The PDK used here is ASAP7 with modified .lib files: the timing, capacitance and power values were changed, while the .lef, .gds and wire RC files are unchanged. All results below are for the modified .lib, and differ from what the original PDK gives.

### src/rtl/divider.sv
// 64-by-6 unsigned restoring divider, one quotient bit per clock, MSB first.
// Define DIVIDER_ZERO_SHORTCUT_EN to finish a divide-by-zero one cycle after start.
module divider (
  input  logic        clk,
  input  logic        reset_n,
  input  logic        op_start,
  input  logic        op_clear,
  input  logic [63:0] dividend,
  input  logic [5:0]  divisor,
  output logic        op_done,
  output logic [63:0] quotient,
  output logic [5:0]  remainder,
  output logic        div_zero
);

  typedef enum logic [1:0] {IDLE, EXEC, DONE} state_t;

  state_t      r_state;
  logic [5:0]  r_count;
  logic [63:0] r_dvd;   // dividend bits shift out the top, quotient bits shift in the bottom
  logic [5:0]  r_dsr;
  logic [5:0]  r_prem;

  logic [6:0]  w_shift;
  logic        w_qbit;
  logic [5:0]  w_diff;
  logic [5:0]  w_prem_next;
  logic [63:0] w_quo_next;

  // The 7-bit trial value can reach 125; once the subtraction succeeds the
  // result is below the divisor, so six bits of the difference are enough.
  always_comb begin
    w_shift     = {r_prem, r_dvd[63]};
    w_qbit      = (w_shift >= {1'b0, r_dsr});
    w_diff      = w_shift[5:0] - r_dsr;
    w_prem_next = w_qbit ? w_diff : w_shift[5:0];
    w_quo_next  = {r_dvd[62:0], w_qbit};
  end

  // NOTE: sequential state uses non-blocking assignments so every register
  // samples the pre-edge values regardless of statement order.
  always_ff @(posedge clk or negedge reset_n) begin
    if (!reset_n) begin
      r_state   <= IDLE;
      r_count   <= '0;
      r_dvd     <= '0;
      r_dsr     <= '0;
      r_prem    <= '0;
      op_done   <= 1'b0;
      quotient  <= '0;
      remainder <= '0;
      div_zero  <= 1'b0;
    end else begin
      case (r_state)
        IDLE: begin
          if (op_start) begin
            r_dvd   <= dividend;
            r_dsr   <= divisor;
            r_prem  <= '0;
            r_count <= '0;
            r_state <= EXEC;
          end
        end

        EXEC: begin
          if (op_clear) begin
            quotient  <= '0;
            remainder <= '0;
            r_state   <= IDLE;
          end
`ifdef DIVIDER_ZERO_SHORTCUT_EN
          else if (r_dsr == '0) begin
            quotient  <= '1;
            remainder <= r_dvd[5:0];
            div_zero  <= 1'b1;
            op_done   <= 1'b1;
            r_state   <= DONE;
          end
`endif
          else begin
            r_dvd   <= w_quo_next;
            r_prem  <= w_prem_next;
            r_count <= r_count + 6'd1;
            if (r_count == 6'd63) begin
              quotient  <= w_quo_next;
              remainder <= w_prem_next;
              div_zero  <= (r_dsr == '0);
              op_done   <= 1'b1;
              r_state   <= DONE;
            end
          end
        end

        DONE: begin
          if (op_clear) begin
            op_done  <= 1'b0;
            div_zero <= 1'b0;
            r_state  <= IDLE;
          end
        end

        default: r_state <= IDLE;
      endcase
    end
  end

endmodule

### config.mk
export PLATFORM = asap7
export DESIGN_NAME = divider
export DESIGN_NICKNAME = d
export VERILOG_FILES = /design/src/rtl/divider.sv
export SDC_FILE = /design/constraint.sdc
export NUM_CORES = 1
export LEC_CHECK = 0
export BUFFER_PORTS_ARGS = -buffer_cell BUFx2_ASAP7_75t_R
export CAP_MARGIN = 40
export CORE_ASPECT_RATIO = 1.25
export CORE_MARGIN = 1.2
export CORE_UTILIZATION = 57
export CORNER = TC
export CTS_CLUSTER_SIZE = 16
export DETAILED_ROUTE_END_ITERATION = 12
export MAX_ROUTING_LAYER = M5
export PLACE_DENSITY = 0.78
export SYNTH_ARGS = -nofsm -noshare
export SYNTH_HDL_FRONTEND = slang
export SYNTH_SLANG_ARGS = --single-unit
export TC_NLDM_LIB_FILES = /design/modified/asap7sc7p5t_AO_RVT_TT_nldm_211120.lib /design/modified/asap7sc7p5t_INVBUF_RVT_TT_nldm_220122.lib /design/modified/asap7sc7p5t_OA_RVT_TT_nldm_211120.lib /design/modified/asap7sc7p5t_SIMPLE_RVT_TT_nldm_211120.lib /design/modified/asap7sc7p5t_SEQ_RVT_TT_nldm_220123.lib
### constraint.sdc
# times in ps, capacitances in fF
create_clock -name clk -period 521 [get_ports clk]
set_clock_uncertainty 20 [all_clocks]
set_input_delay 104.2 -clock clk [delete_from_list [all_inputs] [get_ports clk]]
set_output_delay 104.2 -clock clk [all_outputs]
set_load 5 [all_outputs]
### asap7_excerpts/config.mk
# Excerpt of asap7/config.mk
# The design's config.mk overrides what is set with ?=.
export DONT_USE_CELLS          = *x1p*_ASAP7* *xp*_ASAP7*
export DONT_USE_CELLS          += SDF* ICG*
export IO_PLACER_H             ?= M4
export IO_PLACER_V             ?= M5
export MIN_ROUTING_LAYER       ?= M2
export MIN_CLK_ROUTING_LAYER   ?= M4
export MAX_ROUTING_LAYER       ?= M7
### asap7_excerpts/tech.lef
# Excerpt of asap7/lef/asap7_tech_1x_201209.lef
LAYER M1
  TYPE ROUTING ;
  DIRECTION VERTICAL ;
  PITCH 0.036 ;
  WIDTH 0.018 ;
END M1
LAYER M2
  TYPE ROUTING ;
  DIRECTION HORIZONTAL ;
  WIDTH 0.018 ;
  PITCH 0.045 0.036 ;
END M2
LAYER M3
  TYPE ROUTING ;
  DIRECTION VERTICAL ;
  PITCH 0.036 ;
  WIDTH 0.018 ;
END M3
LAYER M4
  TYPE ROUTING ;
  DIRECTION HORIZONTAL ;
  PITCH 0.048 ;
  WIDTH 0.024 ;
END M4
LAYER M5
  TYPE ROUTING ;
  DIRECTION VERTICAL ;
  PITCH 0.048 ;
  WIDTH 0.024 ;
END M5
LAYER M6
  TYPE ROUTING ;
  DIRECTION HORIZONTAL ;
  PITCH 0.064 ;
  WIDTH 0.032 ;
END M6
LAYER M7
  TYPE ROUTING ;
  DIRECTION VERTICAL ;
  PITCH 0.064 ;
  WIDTH 0.032 ;
  TYPE ROUTING ;
  DIRECTION VERTICAL ;
END M7
# Excerpt of asap7/lef/asap7sc7p5t_28_R_1x_220121a.lef
SITE asap7sc7p5t
  CLASS CORE ;
  SIZE 0.054 BY 0.270 ;
END asap7sc7p5t
### asap7_excerpts/setRC.tcl
# Excerpt of asap7/setRC.tcl
# kohm/um and fF/um, for estimates until the routed wires are extracted.
set_layer_rc -layer M2 -resistance 4.62311E-02 -capacitance 1.84542E-01
set_layer_rc -layer M3 -resistance 3.63251E-02 -capacitance 1.53955E-01
set_layer_rc -layer M4 -resistance 2.03083E-02 -capacitance 1.89434E-01
set_layer_rc -layer M5 -resistance 1.93005E-02 -capacitance 1.71593E-01
set_layer_rc -layer M6 -resistance 1.18619E-02 -capacitance 1.76146E-01
set_layer_rc -layer M7 -resistance 1.25311E-02 -capacitance 1.47030E-01
set_wire_rc -signal -resistance 3.23151E-02 -capacitance 1.73323E-01
set_wire_rc -clock -resistance 5.13971E-02 -capacitance 1.44549E-01
### asap7_excerpts/modified/cells.lib
/* modified .lib (not the original values) */
/* An excerpt, not the whole library; the values are the modified ones that the flow read. It holds,
   for a selection of cell families, the type with the most total area after synthesis. Some cells
   of the worst setup path after synthesis are included. Delay tables are given for some arcs of
   that path, cut to the rows and columns near its slews and loads. Of an arc's conditions, only
   those that set its delay on the path are kept. The other tables are samples, cut to their first
   index points. All files have the units and conditions of the first. Everything else is left out.
   */
/* /design/modified/asap7sc7p5t_AO_RVT_TT_nldm_211120.lib (modified) */
library (asap7sc7p5t_AO_RVT_TT_nldm_211120) {
  delay_model : table_lookup;
  capacitive_load_unit (1,ff);
  leakage_power_unit : "1pW";
  time_unit : "1ps";
  voltage_unit : "1V";
  input_threshold_pct_fall : 50;
  input_threshold_pct_rise : 50;
  nom_voltage : 0.7;
  output_threshold_pct_fall : 50;
  output_threshold_pct_rise : 50;
  slew_lower_threshold_pct_fall : 10;
  slew_lower_threshold_pct_rise : 10;
  slew_upper_threshold_pct_fall : 90;
  slew_upper_threshold_pct_rise : 90;
  lu_table_template (delay_template_7x7_x1) {
    variable_1 : input_net_transition;
    variable_2 : total_output_net_capacitance;
  }
  power_lut_template (power_template_7x7_x1) {
    variable_1 : input_transition_time;
    variable_2 : total_output_net_capacitance;
  }
  cell (AO21x1_ASAP7_75t_R) {
    area : 0.08748;
    pin (Y) {
      direction : output;
      function : "(A1 * A2) + (B)";
      timing () {
        related_pin : "A2";
        timing_sense : positive_unate;
        timing_type : combinational;
        cell_rise (delay_template_7x7_x1) {
          index_1 ("10, 20");
          index_2 ("0.72, 1.44");
          values ( \
            "32.9926, 38.9228", \
            "38.2016, 44.1103" \
          );
        }
      }
    }
    pin (A1) {
      direction : input;
      capacitance : 0.45594;
    }
    pin (A2) {
      direction : input;
      capacitance : 0.467416;
    }
    pin (B) {
      direction : input;
      capacitance : 0.468004;
    }
  }
  cell (AOI21x1_ASAP7_75t_R) {
    area : 0.11664;
    leakage_power () {
      value : 82.5234;
    }
    pin (Y) {
      direction : output;
      function : "(!A1 * !B) + (!A2 * !B)";
      internal_power () {
        related_pin : "B";
        when : "(!A1 * !A2)";
        rise_power (power_template_7x7_x1) {
          index_1 ("5, 10");
          index_2 ("0.36, 0.72, 1.44");
          values ( \
            "0.3399, 0.345189, 0.351643", \
            "0.332202, 0.33878, 0.344731" \
          );
        }
      }
    }
    pin (A1) {
      direction : input;
      capacitance : 0.912266;
    }
    pin (A2) {
      direction : input;
      capacitance : 0.789897;
    }
    pin (B) {
      direction : input;
      capacitance : 0.930183;
    }
  }
}
/* /design/modified/asap7sc7p5t_INVBUF_RVT_TT_nldm_220122.lib (modified) */
library (asap7sc7p5t_INVBUF_RVT_TT_nldm_211120) {
  lu_table_template (delay_template_7x7_x1) {
    variable_1 : input_net_transition;
    variable_2 : total_output_net_capacitance;
  }
  cell (BUFx2_ASAP7_75t_R) {
    area : 0.0729;
    leakage_power () {
      value : 111.869;
    }
    pin (Y) {
      direction : output;
      function : "A";
      timing () {
        related_pin : "A";
        timing_sense : positive_unate;
        timing_type : combinational;
        cell_rise (delay_template_7x7_x1) {
          index_1 ("5, 10, 20");
          index_2 ("1.44, 2.88, 5.76");
          values ( \
            "28.9651, 34.636, 44.8551", \
            "32.0056, 37.5574, 47.9637", \
            "37.531, 43.1204, 53.2943" \
          );
        }
      }
    }
    pin (A) {
      direction : input;
      capacitance : 0.448794;
    }
  }
  cell (INVx1_ASAP7_75t_R) {
    area : 0.04374;
    leakage_power () {
      value : 24.0446;
    }
    pin (Y) {
      direction : output;
      function : "!A";
      timing () {
        related_pin : "A";
        timing_sense : negative_unate;
        timing_type : combinational;
        cell_rise (delay_template_7x7_x1) {
          index_1 ("40, 80");
          index_2 ("0.72, 1.44");
          values ( \
            "18.9848, 25.0453", \
            "25.5114, 34.0292" \
          );
        }
      }
    }
    pin (A) {
      direction : input;
      capacitance : 0.626127;
    }
  }
}
/* /design/modified/asap7sc7p5t_OA_RVT_TT_nldm_211120.lib (modified) */
library (asap7sc7p5t_OA_RVT_TT_nldm_211120) {
  lu_table_template (delay_template_7x7_x1) {
    variable_1 : input_net_transition;
    variable_2 : total_output_net_capacitance;
  }
  power_lut_template (power_template_7x7_x1) {
    variable_1 : input_transition_time;
    variable_2 : total_output_net_capacitance;
  }
  cell (OAI22x1_ASAP7_75t_R) {
    area : 0.1458;
    leakage_power () {
      value : 151.312;
    }
    pin (Y) {
      direction : output;
      function : "(!A1 * !A2) + (!B1 * !B2)";
      timing () {
        related_pin : "A1";
        timing_sense : negative_unate;
        timing_type : combinational;
        cell_rise (delay_template_7x7_x1) {
          index_1 ("5, 10");
          index_2 ("0.72, 1.44, 2.88");
          values ( \
            "11.2533, 14.4748, 20.7648", \
            "12.6109, 15.842, 22.1834" \
          );
        }
      }
      internal_power () {
        related_pin : "B2";
        when : "(!A1 * A2 * !B1)";
        rise_power (power_template_7x7_x1) {
          index_1 ("5, 10, 20");
          index_2 ("0.72, 1.44");
          values ( \
            "0.35225, 0.353019", \
            "0.346673, 0.346808", \
            "0.341976, 0.343833" \
          );
        }
      }
    }
    pin (A1) {
      direction : input;
      capacitance : 0.95254;
    }
    pin (A2) {
      direction : input;
      capacitance : 1.0753;
    }
    pin (B1) {
      direction : input;
      capacitance : 0.871086;
    }
    pin (B2) {
      direction : input;
      capacitance : 0.998393;
    }
  }
}
/* /design/modified/asap7sc7p5t_SIMPLE_RVT_TT_nldm_211120.lib (modified) */
library (asap7sc7p5t_SIMPLE_RVT_TT_nldm_211120) {
  lu_table_template (delay_template_7x7_x1) {
    variable_1 : input_net_transition;
    variable_2 : total_output_net_capacitance;
  }
  cell (AND2x2_ASAP7_75t_R) {
    area : 0.08748;
    leakage_power () {
      value : 94.3652;
    }
    pin (Y) {
      direction : output;
      function : "(A * B)";
      timing () {
        related_pin : "B";
        timing_sense : positive_unate;
        timing_type : combinational;
        cell_rise (delay_template_7x7_x1) {
          index_1 ("5, 10, 20, 40");
          index_2 ("1.44, 2.88");
          values ( \
            "24.8159, 29.4396", \
            "26.9338, 31.5487", \
            "30.8353, 35.4162", \
            "37.3576, 42.0504" \
          );
        }
      }
    }
    pin (A) {
      direction : input;
      capacitance : 0.352828;
    }
    pin (B) {
      direction : input;
      capacitance : 0.384215;
    }
  }
  cell (FAx1_ASAP7_75t_R) {
    area : 0.20412;
    pin (CON) {
      direction : output;
      function : "(!A * !B) + (!A * !CI) + (!B * !CI)";
      timing () {
        related_pin : "CI";
        timing_sense : negative_unate;
        timing_type : combinational;
        when : "(A * !B)";
        cell_fall (delay_template_7x7_x1) {
          index_1 ("10, 20");
          index_2 ("0.72, 1.44");
          values ( \
            "31.2464, 39.7342", \
            "37.3929, 45.9342" \
          );
        }
      }
    }
    pin (SN) {
      direction : output;
      function : "(A * B * !CI) + (A * !B * CI) + (!A * B * CI) + (!A * !B * !CI)";
    }
    pin (A) {
      direction : input;
      capacitance : 1.38849;
    }
    pin (B) {
      direction : input;
      capacitance : 1.5175;
    }
    pin (CI) {
      direction : input;
      capacitance : 1.13579;
    }
  }
  cell (MAJx2_ASAP7_75t_R) {
    area : 0.13122;
    leakage_power () {
      value : 165.178;
    }
    pin (Y) {
      direction : output;
      function : "(A * B) + (A * C) + (B * C)";
      timing () {
        related_pin : "C";
        timing_sense : positive_unate;
        timing_type : combinational;
        when : "(!A * B)";
        cell_fall (delay_template_7x7_x1) {
          index_1 ("10, 20, 40, 80");
          index_2 ("1.44, 2.88");
          values ( \
            "56.8803, 63.9205", \
            "62.5801, 69.6221", \
            "72.9072, 79.9269", \
            "88.3894, 95.7342" \
          );
        }
      }
    }
    pin (A) {
      direction : input;
      capacitance : 0.45419;
    }
    pin (B) {
      direction : input;
      capacitance : 0.85706;
    }
    pin (C) {
      direction : input;
      capacitance : 0.728848;
    }
  }
  cell (NAND2x1_ASAP7_75t_R) {
    area : 0.08748;
    leakage_power () {
      value : 63.8648;
    }
    pin (Y) {
      direction : output;
      function : "(!A) + (!B)";
      timing () {
        related_pin : "A";
        timing_sense : negative_unate;
        timing_type : combinational;
        cell_rise (delay_template_7x7_x1) {
          index_1 ("5, 10");
          index_2 ("0.72, 1.44, 2.88");
          values ( \
            "12.4525, 16.0096, 22.9474", \
            "14.511, 18.1848, 25.0994" \
          );
        }
      }
    }
    pin (A) {
      direction : input;
      capacitance : 0.910968;
    }
    pin (B) {
      direction : input;
      capacitance : 0.911105;
    }
  }
  cell (NOR2x1_ASAP7_75t_R) {
    area : 0.08748;
    leakage_power () {
      value : 70.574;
    }
    pin (Y) {
      direction : output;
      function : "(!A * !B)";
      timing () {
        related_pin : "A";
        timing_sense : negative_unate;
        timing_type : combinational;
        cell_rise (delay_template_7x7_x1) {
          index_1 ("5, 10");
          index_2 ("0.72, 1.44, 2.88");
          values ( \
            "11.3953, 14.84, 21.6263", \
            "13.2414, 16.7134, 23.5349" \
          );
        }
      }
    }
    pin (A) {
      direction : input;
      capacitance : 0.921251;
    }
    pin (B) {
      direction : input;
      capacitance : 0.935806;
    }
  }
  cell (OR3x1_ASAP7_75t_R) {
    area : 0.08748;
    leakage_power () {
      value : 59.2719;
    }
    pin (Y) {
      direction : output;
      function : "(A) + (B) + (C)";
      timing () {
        related_pin : "A";
        timing_sense : positive_unate;
        timing_type : combinational;
        cell_rise (delay_template_7x7_x1) {
          index_1 ("5, 10");
          index_2 ("0.72, 1.44, 2.88");
          values ( \
            "26.2103, 32.239, 43.696", \
            "29.5114, 35.5288, 47.0038" \
          );
        }
      }
    }
    pin (A) {
      direction : input;
      capacitance : 0.419971;
    }
    pin (B) {
      direction : input;
      capacitance : 0.392674;
    }
    pin (C) {
      direction : input;
      capacitance : 0.392877;
    }
  }
  cell (TIEHIx1_ASAP7_75t_R) {
    area : 0.04374;
    leakage_power () {
      value : 0.701466;
    }
    pin (H) {
      direction : output;
      function : "1";
    }
  }
  cell (XNOR2x2_ASAP7_75t_R) {
    area : 0.16038;
    leakage_power () {
      value : 115.903;
    }
    pin (Y) {
      direction : output;
      function : "(A * B) + (!A * !B)";
    }
    pin (A) {
      direction : input;
      capacitance : 0.671132;
    }
    pin (B) {
      direction : input;
      capacitance : 0.64884;
    }
  }
  cell (XOR2x2_ASAP7_75t_R) {
    area : 0.16038;
    pin (Y) {
      direction : output;
      function : "(A * !B) + (!A * B)";
      timing () {
        related_pin : "B";
        timing_sense : negative_unate;
        timing_type : combinational;
        when : "A";
        cell_rise (delay_template_7x7_x1) {
          index_1 ("5, 10, 20");
          index_2 ("1.44, 2.88");
          values ( \
            "64.4183, 71.9231", \
            "67.8643, 75.3697", \
            "74.724, 82.2284" \
          );
        }
      }
    }
    pin (A) {
      direction : input;
      capacitance : 0.635378;
    }
    pin (B) {
      direction : input;
      capacitance : 0.670701;
    }
  }
}
/* /design/modified/asap7sc7p5t_SEQ_RVT_TT_nldm_220123.lib (modified) */
library (asap7sc7p5t_SEQ_RVT_TT_nldm_220123) {
  lu_table_template (delay_template_7x7) {
    variable_1 : input_net_transition;
    variable_2 : total_output_net_capacitance;
  }
  power_lut_template (passive_power_template_7x1) {
    variable_1 : input_transition_time;
  }
  cell (DFFASRHQNx1_ASAP7_75t_R) {
    area : 0.37908;
    leakage_power () {
      value : 132.735;
    }
    pin (QN) {
      direction : output;
      function : "IQN";
      timing () {
        related_pin : "CLK";
        timing_sense : non_unate;
        timing_type : rising_edge;
        cell_fall (delay_template_7x7) {
          index_1 ("5, 10");
          index_2 ("2.88, 5.76, 11.52");
          values ( \
            "75.282, 90.3227, 114.531", \
            "77.2188, 92.2594, 116.473" \
          );
        }
      }
    }
    pin (CLK) {
      direction : input;
      capacitance : 0.328658;
      internal_power () {
        when : "(!D * !RESETN * !SETN * !QN)";
        rise_power (passive_power_template_7x1) {
          index_1 ("5, 10, 20");
          values ( \
            "0.331097, 0.327494, 0.321443" \
          );
        }
      }
    }
    pin (D) {
      direction : input;
      capacitance : 0.398792;
    }
    pin (RESETN) {
      direction : input;
      capacitance : 0.525251;
    }
    pin (SETN) {
      direction : input;
      capacitance : 0.766409;
    }
    ff (IQN,IQNN) {
      clear : "!SETN";
      clocked_on : "CLK";
      next_state : "!D";
      preset : "!RESETN";
    }
  }
}
(results with the modified .lib)
# Cells and area after synthesis, for the excerpt's cell types

Instances and area:

| cell                          | number | area of all instances (µm²) |
|---|---|---|
| DFFASRHQNx1                   | 156    | 59.136 |
| OAI22x1                       | 64     | 9.331 |
| AOI21x1                       | 64     | 7.465 |
| NAND2x1                       | 69     | 6.036 |
| BUFx2                         | 54     | 3.937 |
| INVx1                         | 87     | 3.805 |
| AO21x1                        | 18     | 1.575 |
| NOR2x1                        | 12     | 1.050 |
| AND2x2                        | 9      | 0.787 |
| XNOR2x2                       | 3      | 0.481 |
| OR3x1                         | 5      | 0.437 |
| XOR2x2                        | 2      | 0.321 |
| MAJx2                         | 2      | 0.262 |
| FAx1                          | 1      | 0.204 |
| TIEHIx1                       | 1      | 0.044 |
| types not in the excerpt (19) | 127    | 14.784 |
| all cells                     | 674    | 109.656 |

# Worst setup path after synthesis, arc by arc

Ideal clock, no wire load.

Kind: register to register
Clock arrival at the launching flip-flop: 0.0 ps

Arcs:

| cell        | arc       | edges        | input transition (ps) | load capacitance (fF) | cell delay (ps) | arrival at the output (ps) |
|---|---|---|---|---|---|---|
| DFFASRHQNx1 | CLK to QN | rise to fall | 0.0                   | 3.31                  | 75.6            | 75.6 |
| INVx1       | A to Y    | fall to rise | 45.8                  | 0.73                  | 20.1            | 95.7 |
| AND2x2      | B to Y    | rise to rise | 22.5                  | 1.13                  | 30.7            | 126.3 |
| FAx1        | CI to CON | rise to fall | 14.6                  | 1.30                  | 41.0            | 167.3 |
| MAJx2       | C to Y    | fall to fall | 70.1                  | 0.73                  | 81.0            | 248.3 |
| MAJx2       | C to Y    | fall to fall | 21.1                  | 0.67                  | 59.4            | 307.7 |
| XOR2x2      | B to Y    | fall to rise | 19.6                  | 0.38                  | 69.0            | 376.6 |
| AND2x2      | B to Y    | rise to rise | 16.4                  | 0.95                  | 27.9            | 404.5 |
| AO21x1      | A2 to Y   | rise to rise | 12.9                  | 0.40                  | 31.9            | 436.4 |

Arrival: 436.4 ps
Data required time: 473.7 ps
Slack: 37.3 ps

(results with the modified .lib)
==> results.sh <==
export IMPL_dr_pass1_iters=4
export IMPL_cts_num_sinks=156
export IMPL_start_kind="flop"
export IMPL_nets=1088
export IMPL_power_uw=1008
export IMPL_drtIter0Drc=246
export IMPL_clk_pin_slew_ps=25
export IMPL_crit_fanout=7
export IMPL_max_freq_ghz=2.042
export IMPL_final_antenna_net_count=0
export IMPL_fin_setup_tns_ps=0
export IMPL_insertion_delay_ps=143
export IMPL_cts_max_level=4
export IMPL_synthArstFlopShare_pct=100.0
export IMPL_num_fill_cells=933
export IMPL_yosys_warnings=1
export IMPL_worst_setup_path_type="flop to flop"
export IMPL_die_height_um=17.91
export IMPL_antennaDiodeCount=0
export IMPL_cts_tree="done"
export IMPL_hp_class="input pin to flop"
export IMPL_worst_ep_arrival_time_ps=602
export IMPL_hpwl_um=1606
export IMPL_post_cts_setup_buffers=0
export IMPL_p_leak_uw=0.06524
export IMPL_syn_area_um2=109.7
export IMPL_rows=56
export IMPL_grt_util_all_layers_pct=13.50
export IMPL_design_area_um2=137.6
export IMPL_wire_per_inst_um=1.953
export IMPL_core_area_um2=186.2
export IMPL_num_vias=7726
export IMPL_cts_max_path_buffers=2
export IMPL_grt_pass1_vias=7238
export IMPL_synth_avg_cell_area_um2=0.1627
export IMPL_grt_pass1_wl_um=3579
export IMPL_remaining_drc_errors=0
export IMPL_grt_max_degree=59
export IMPL_synth_seq_area_share_pct=53.93
export IMPL_routed_wl_um=2223
export IMPL_root_buffer="BUFx4"
export IMPL_power_density_mw_per_mm2=7324
export IMPL_portBuffers=145
export IMPL_slew_headroom_pct=33.07
export IMPL_maxSlewViolCount=0
export IMPL_synth_seq_cells=156
export IMPL_worst_pin_slew_ps=214.2
export IMPL_synthCells=674
export IMPL_start_util_pct=58.91
export IMPL_io_pins=146
export IMPL_gp_congestion=0.6115
export IMPL_rr_worst_depth=5
export IMPL_fin_crit_sh_pct=93.99
export IMPL_setup_viol=0
export IMPL_die_area_um2=265.1
export IMPL_post_route_min_period_ps=489.7
export IMPL_place_ws_ps=47.53
export IMPL_worstSetupEndpointType="flop"
export IMPL_run_status="finished, final reports clean"
export IMPL_final_hold_violation_count=0
export IMPL_vias_per_cell=6.789
export IMPL_syn_to_final_growth_pct=25.50
export IMPL_vdd_drop_max_mv=2.348
export IMPL_placed_cell_area_um2=128.3
export IMPL_rsz0062_at_grt="false"
export IMPL_post_cts_resized=0
export IMPL_cts_hold_buf=11
export IMPL_min_path_cells=4
export IMPL_maxCapViolations=0
export IMPL_drive_gt1_share_pct=34.60
export IMPL_synth_cell_type_count=34
export IMPL_synth_ff_type="DFFASRHQNx1"
export IMPL_grt_remaining_overflow=0
export IMPL_worstPathRequired_ps=633
export IMPL_final_setup_worst_slack_ps=31.30
export IMPL_die_w_um=14.81
export IMPL_cts_buffers=17
stage by stage:
step	hold slack (ps)	utilization, %	cells
detailed placement	43.43	68.91	1049
CTS	0.4867	72.13	1092
finish	4.078	73.93	1138
floorplan	40.53	-	829
global route	0.08227	73.93	1138
global placement	42.99	68.91	1049
placed cells by master, fill, tap and decap left out, types with 16 or more instances in the layout:
cell           n
AO21x1        18
AOI21x1       64
BUFx10        16
BUFx2        203
DFFASRHQNx1  156
INVx1         91
NAND2x1       69
OA211x2       70
OAI22x1       64
TIEHIx1      156
state kept, by name, summed over array words and instances, names as in the netlist:
signal / cells
quotient: 64
r_dvd: 64
r_count: 6
r_dsr: 6
r_prem: 6
remainder: 6
r_state: 2
div_zero: 1
op_done: 1
synth_stat cells, types with 3 or more instances:
library cell | count | share of area [%]
NAND2x1 | 69 | 5.5
AND2x2 | 9 | 0.72
OAI22x1 | 64 | 8.5
OR3x1 | 5 | 0.40
AND3x1 | 5 | 0.40
DFFASRHQNx1 | 156 | 54
AOI21x1 | 64 | 6.8
NOR2x1 | 12 | 0.96
BUFx6f | 3 | 0.40
BUFx2 | 54 | 3.6
INVx1 | 87 | 3.5
AO32x1 | 9 | 0.96
OR2x2 | 4 | 0.32
OA211x2 | 70 | 7.4
AO21x1 | 18 | 1.4
OA21x2 | 8 | 0.74
XNOR2x2 | 3 | 0.44
OAI21x1 | 12 | 1.3
final cells by class:
| type | count | area (µm²) | area share, % |
|---|---|---|---|
| Tap cell | 112 | 3.266 | 2.373 |
| Timing Repair Buffer | 224 | 17.28 | 12.55 |
| Clock inverter | 9 | 0.5103 | 0.3708 |
| Tie cell | 156 | 6.823 | 4.958 |
| Sequential cell | 156 | 59.14 | 42.97 |
| Clock buffer | 23 | 4.680 | 3.401 |
| Multi-Input combinational cell | 369 | 41.99 | 30.51 |
| Inverter | 89 | 3.937 | 2.860 |
worst paths after layout:
| kind | to | slack (ps) | start |
|---|---|---|---|
| worst max register to register | remainder[4]$_DFFE_PN0P_ | 31 | r_count[3]$_DFFE_PN0P_ |
| min in group asynchronous | quotient[32]$_DFFE_PN0P_ | 22 | reset_n |
| max in group asynchronous | r_dvd[6]$_DFFE_PN0P_ | 364 | reset_n |
| worst min-delay path | r_dvd[20]$_DFFE_PN0P_ | 4 | dividend[20] |
| worst max-delay path | remainder[4]$_DFFE_PN0P_ | 31 | r_count[3]$_DFFE_PN0P_ |
| worst min register to register | quotient[51]$_DFFE_PN0P_ | 41 | r_dvd[50]$_DFFE_PN0P_ |
worst max-delay path, stage by stage, from the launching register on:
cell,delay [ps]
DFFASRHQNx1,90
OR4x1,101
OR2x2,68
AO21x1,69
AO32x1,85
AO21x1,46
logic make-up after synthesis:
| logic type | count (synthesis) | synth area share [%] |
|---|---|---|
| flops | 156 | 53.93 |
| xor+xnor | 6 | 0.8908 |
| simple gates | 109 | 8.775 |
| other cells | 1 | 0.03989 |
| compound gates | 251 | 28.20 |
| buf+inv | 148 | 7.738 |
| fa+ha+maj | 3 | 0.4255 |
power breakdown:
group	total (µW)	switching, µW	internal (µW)
Combinational	253	129	124
Sequential	507	70.9	436
Clock	248	106	142
Total	1010	306	702
layer usage:
metal	wire, µm	GRT usage [%]	up-vias
M7	0	-	-
M2	737	22.85	4291
M3	1168	21.42	499
M5	106	3.803	0
M1	-	-	2836
M4	210	2.632	100
M6	0	-	0
(Power assumes the default switching activity.)
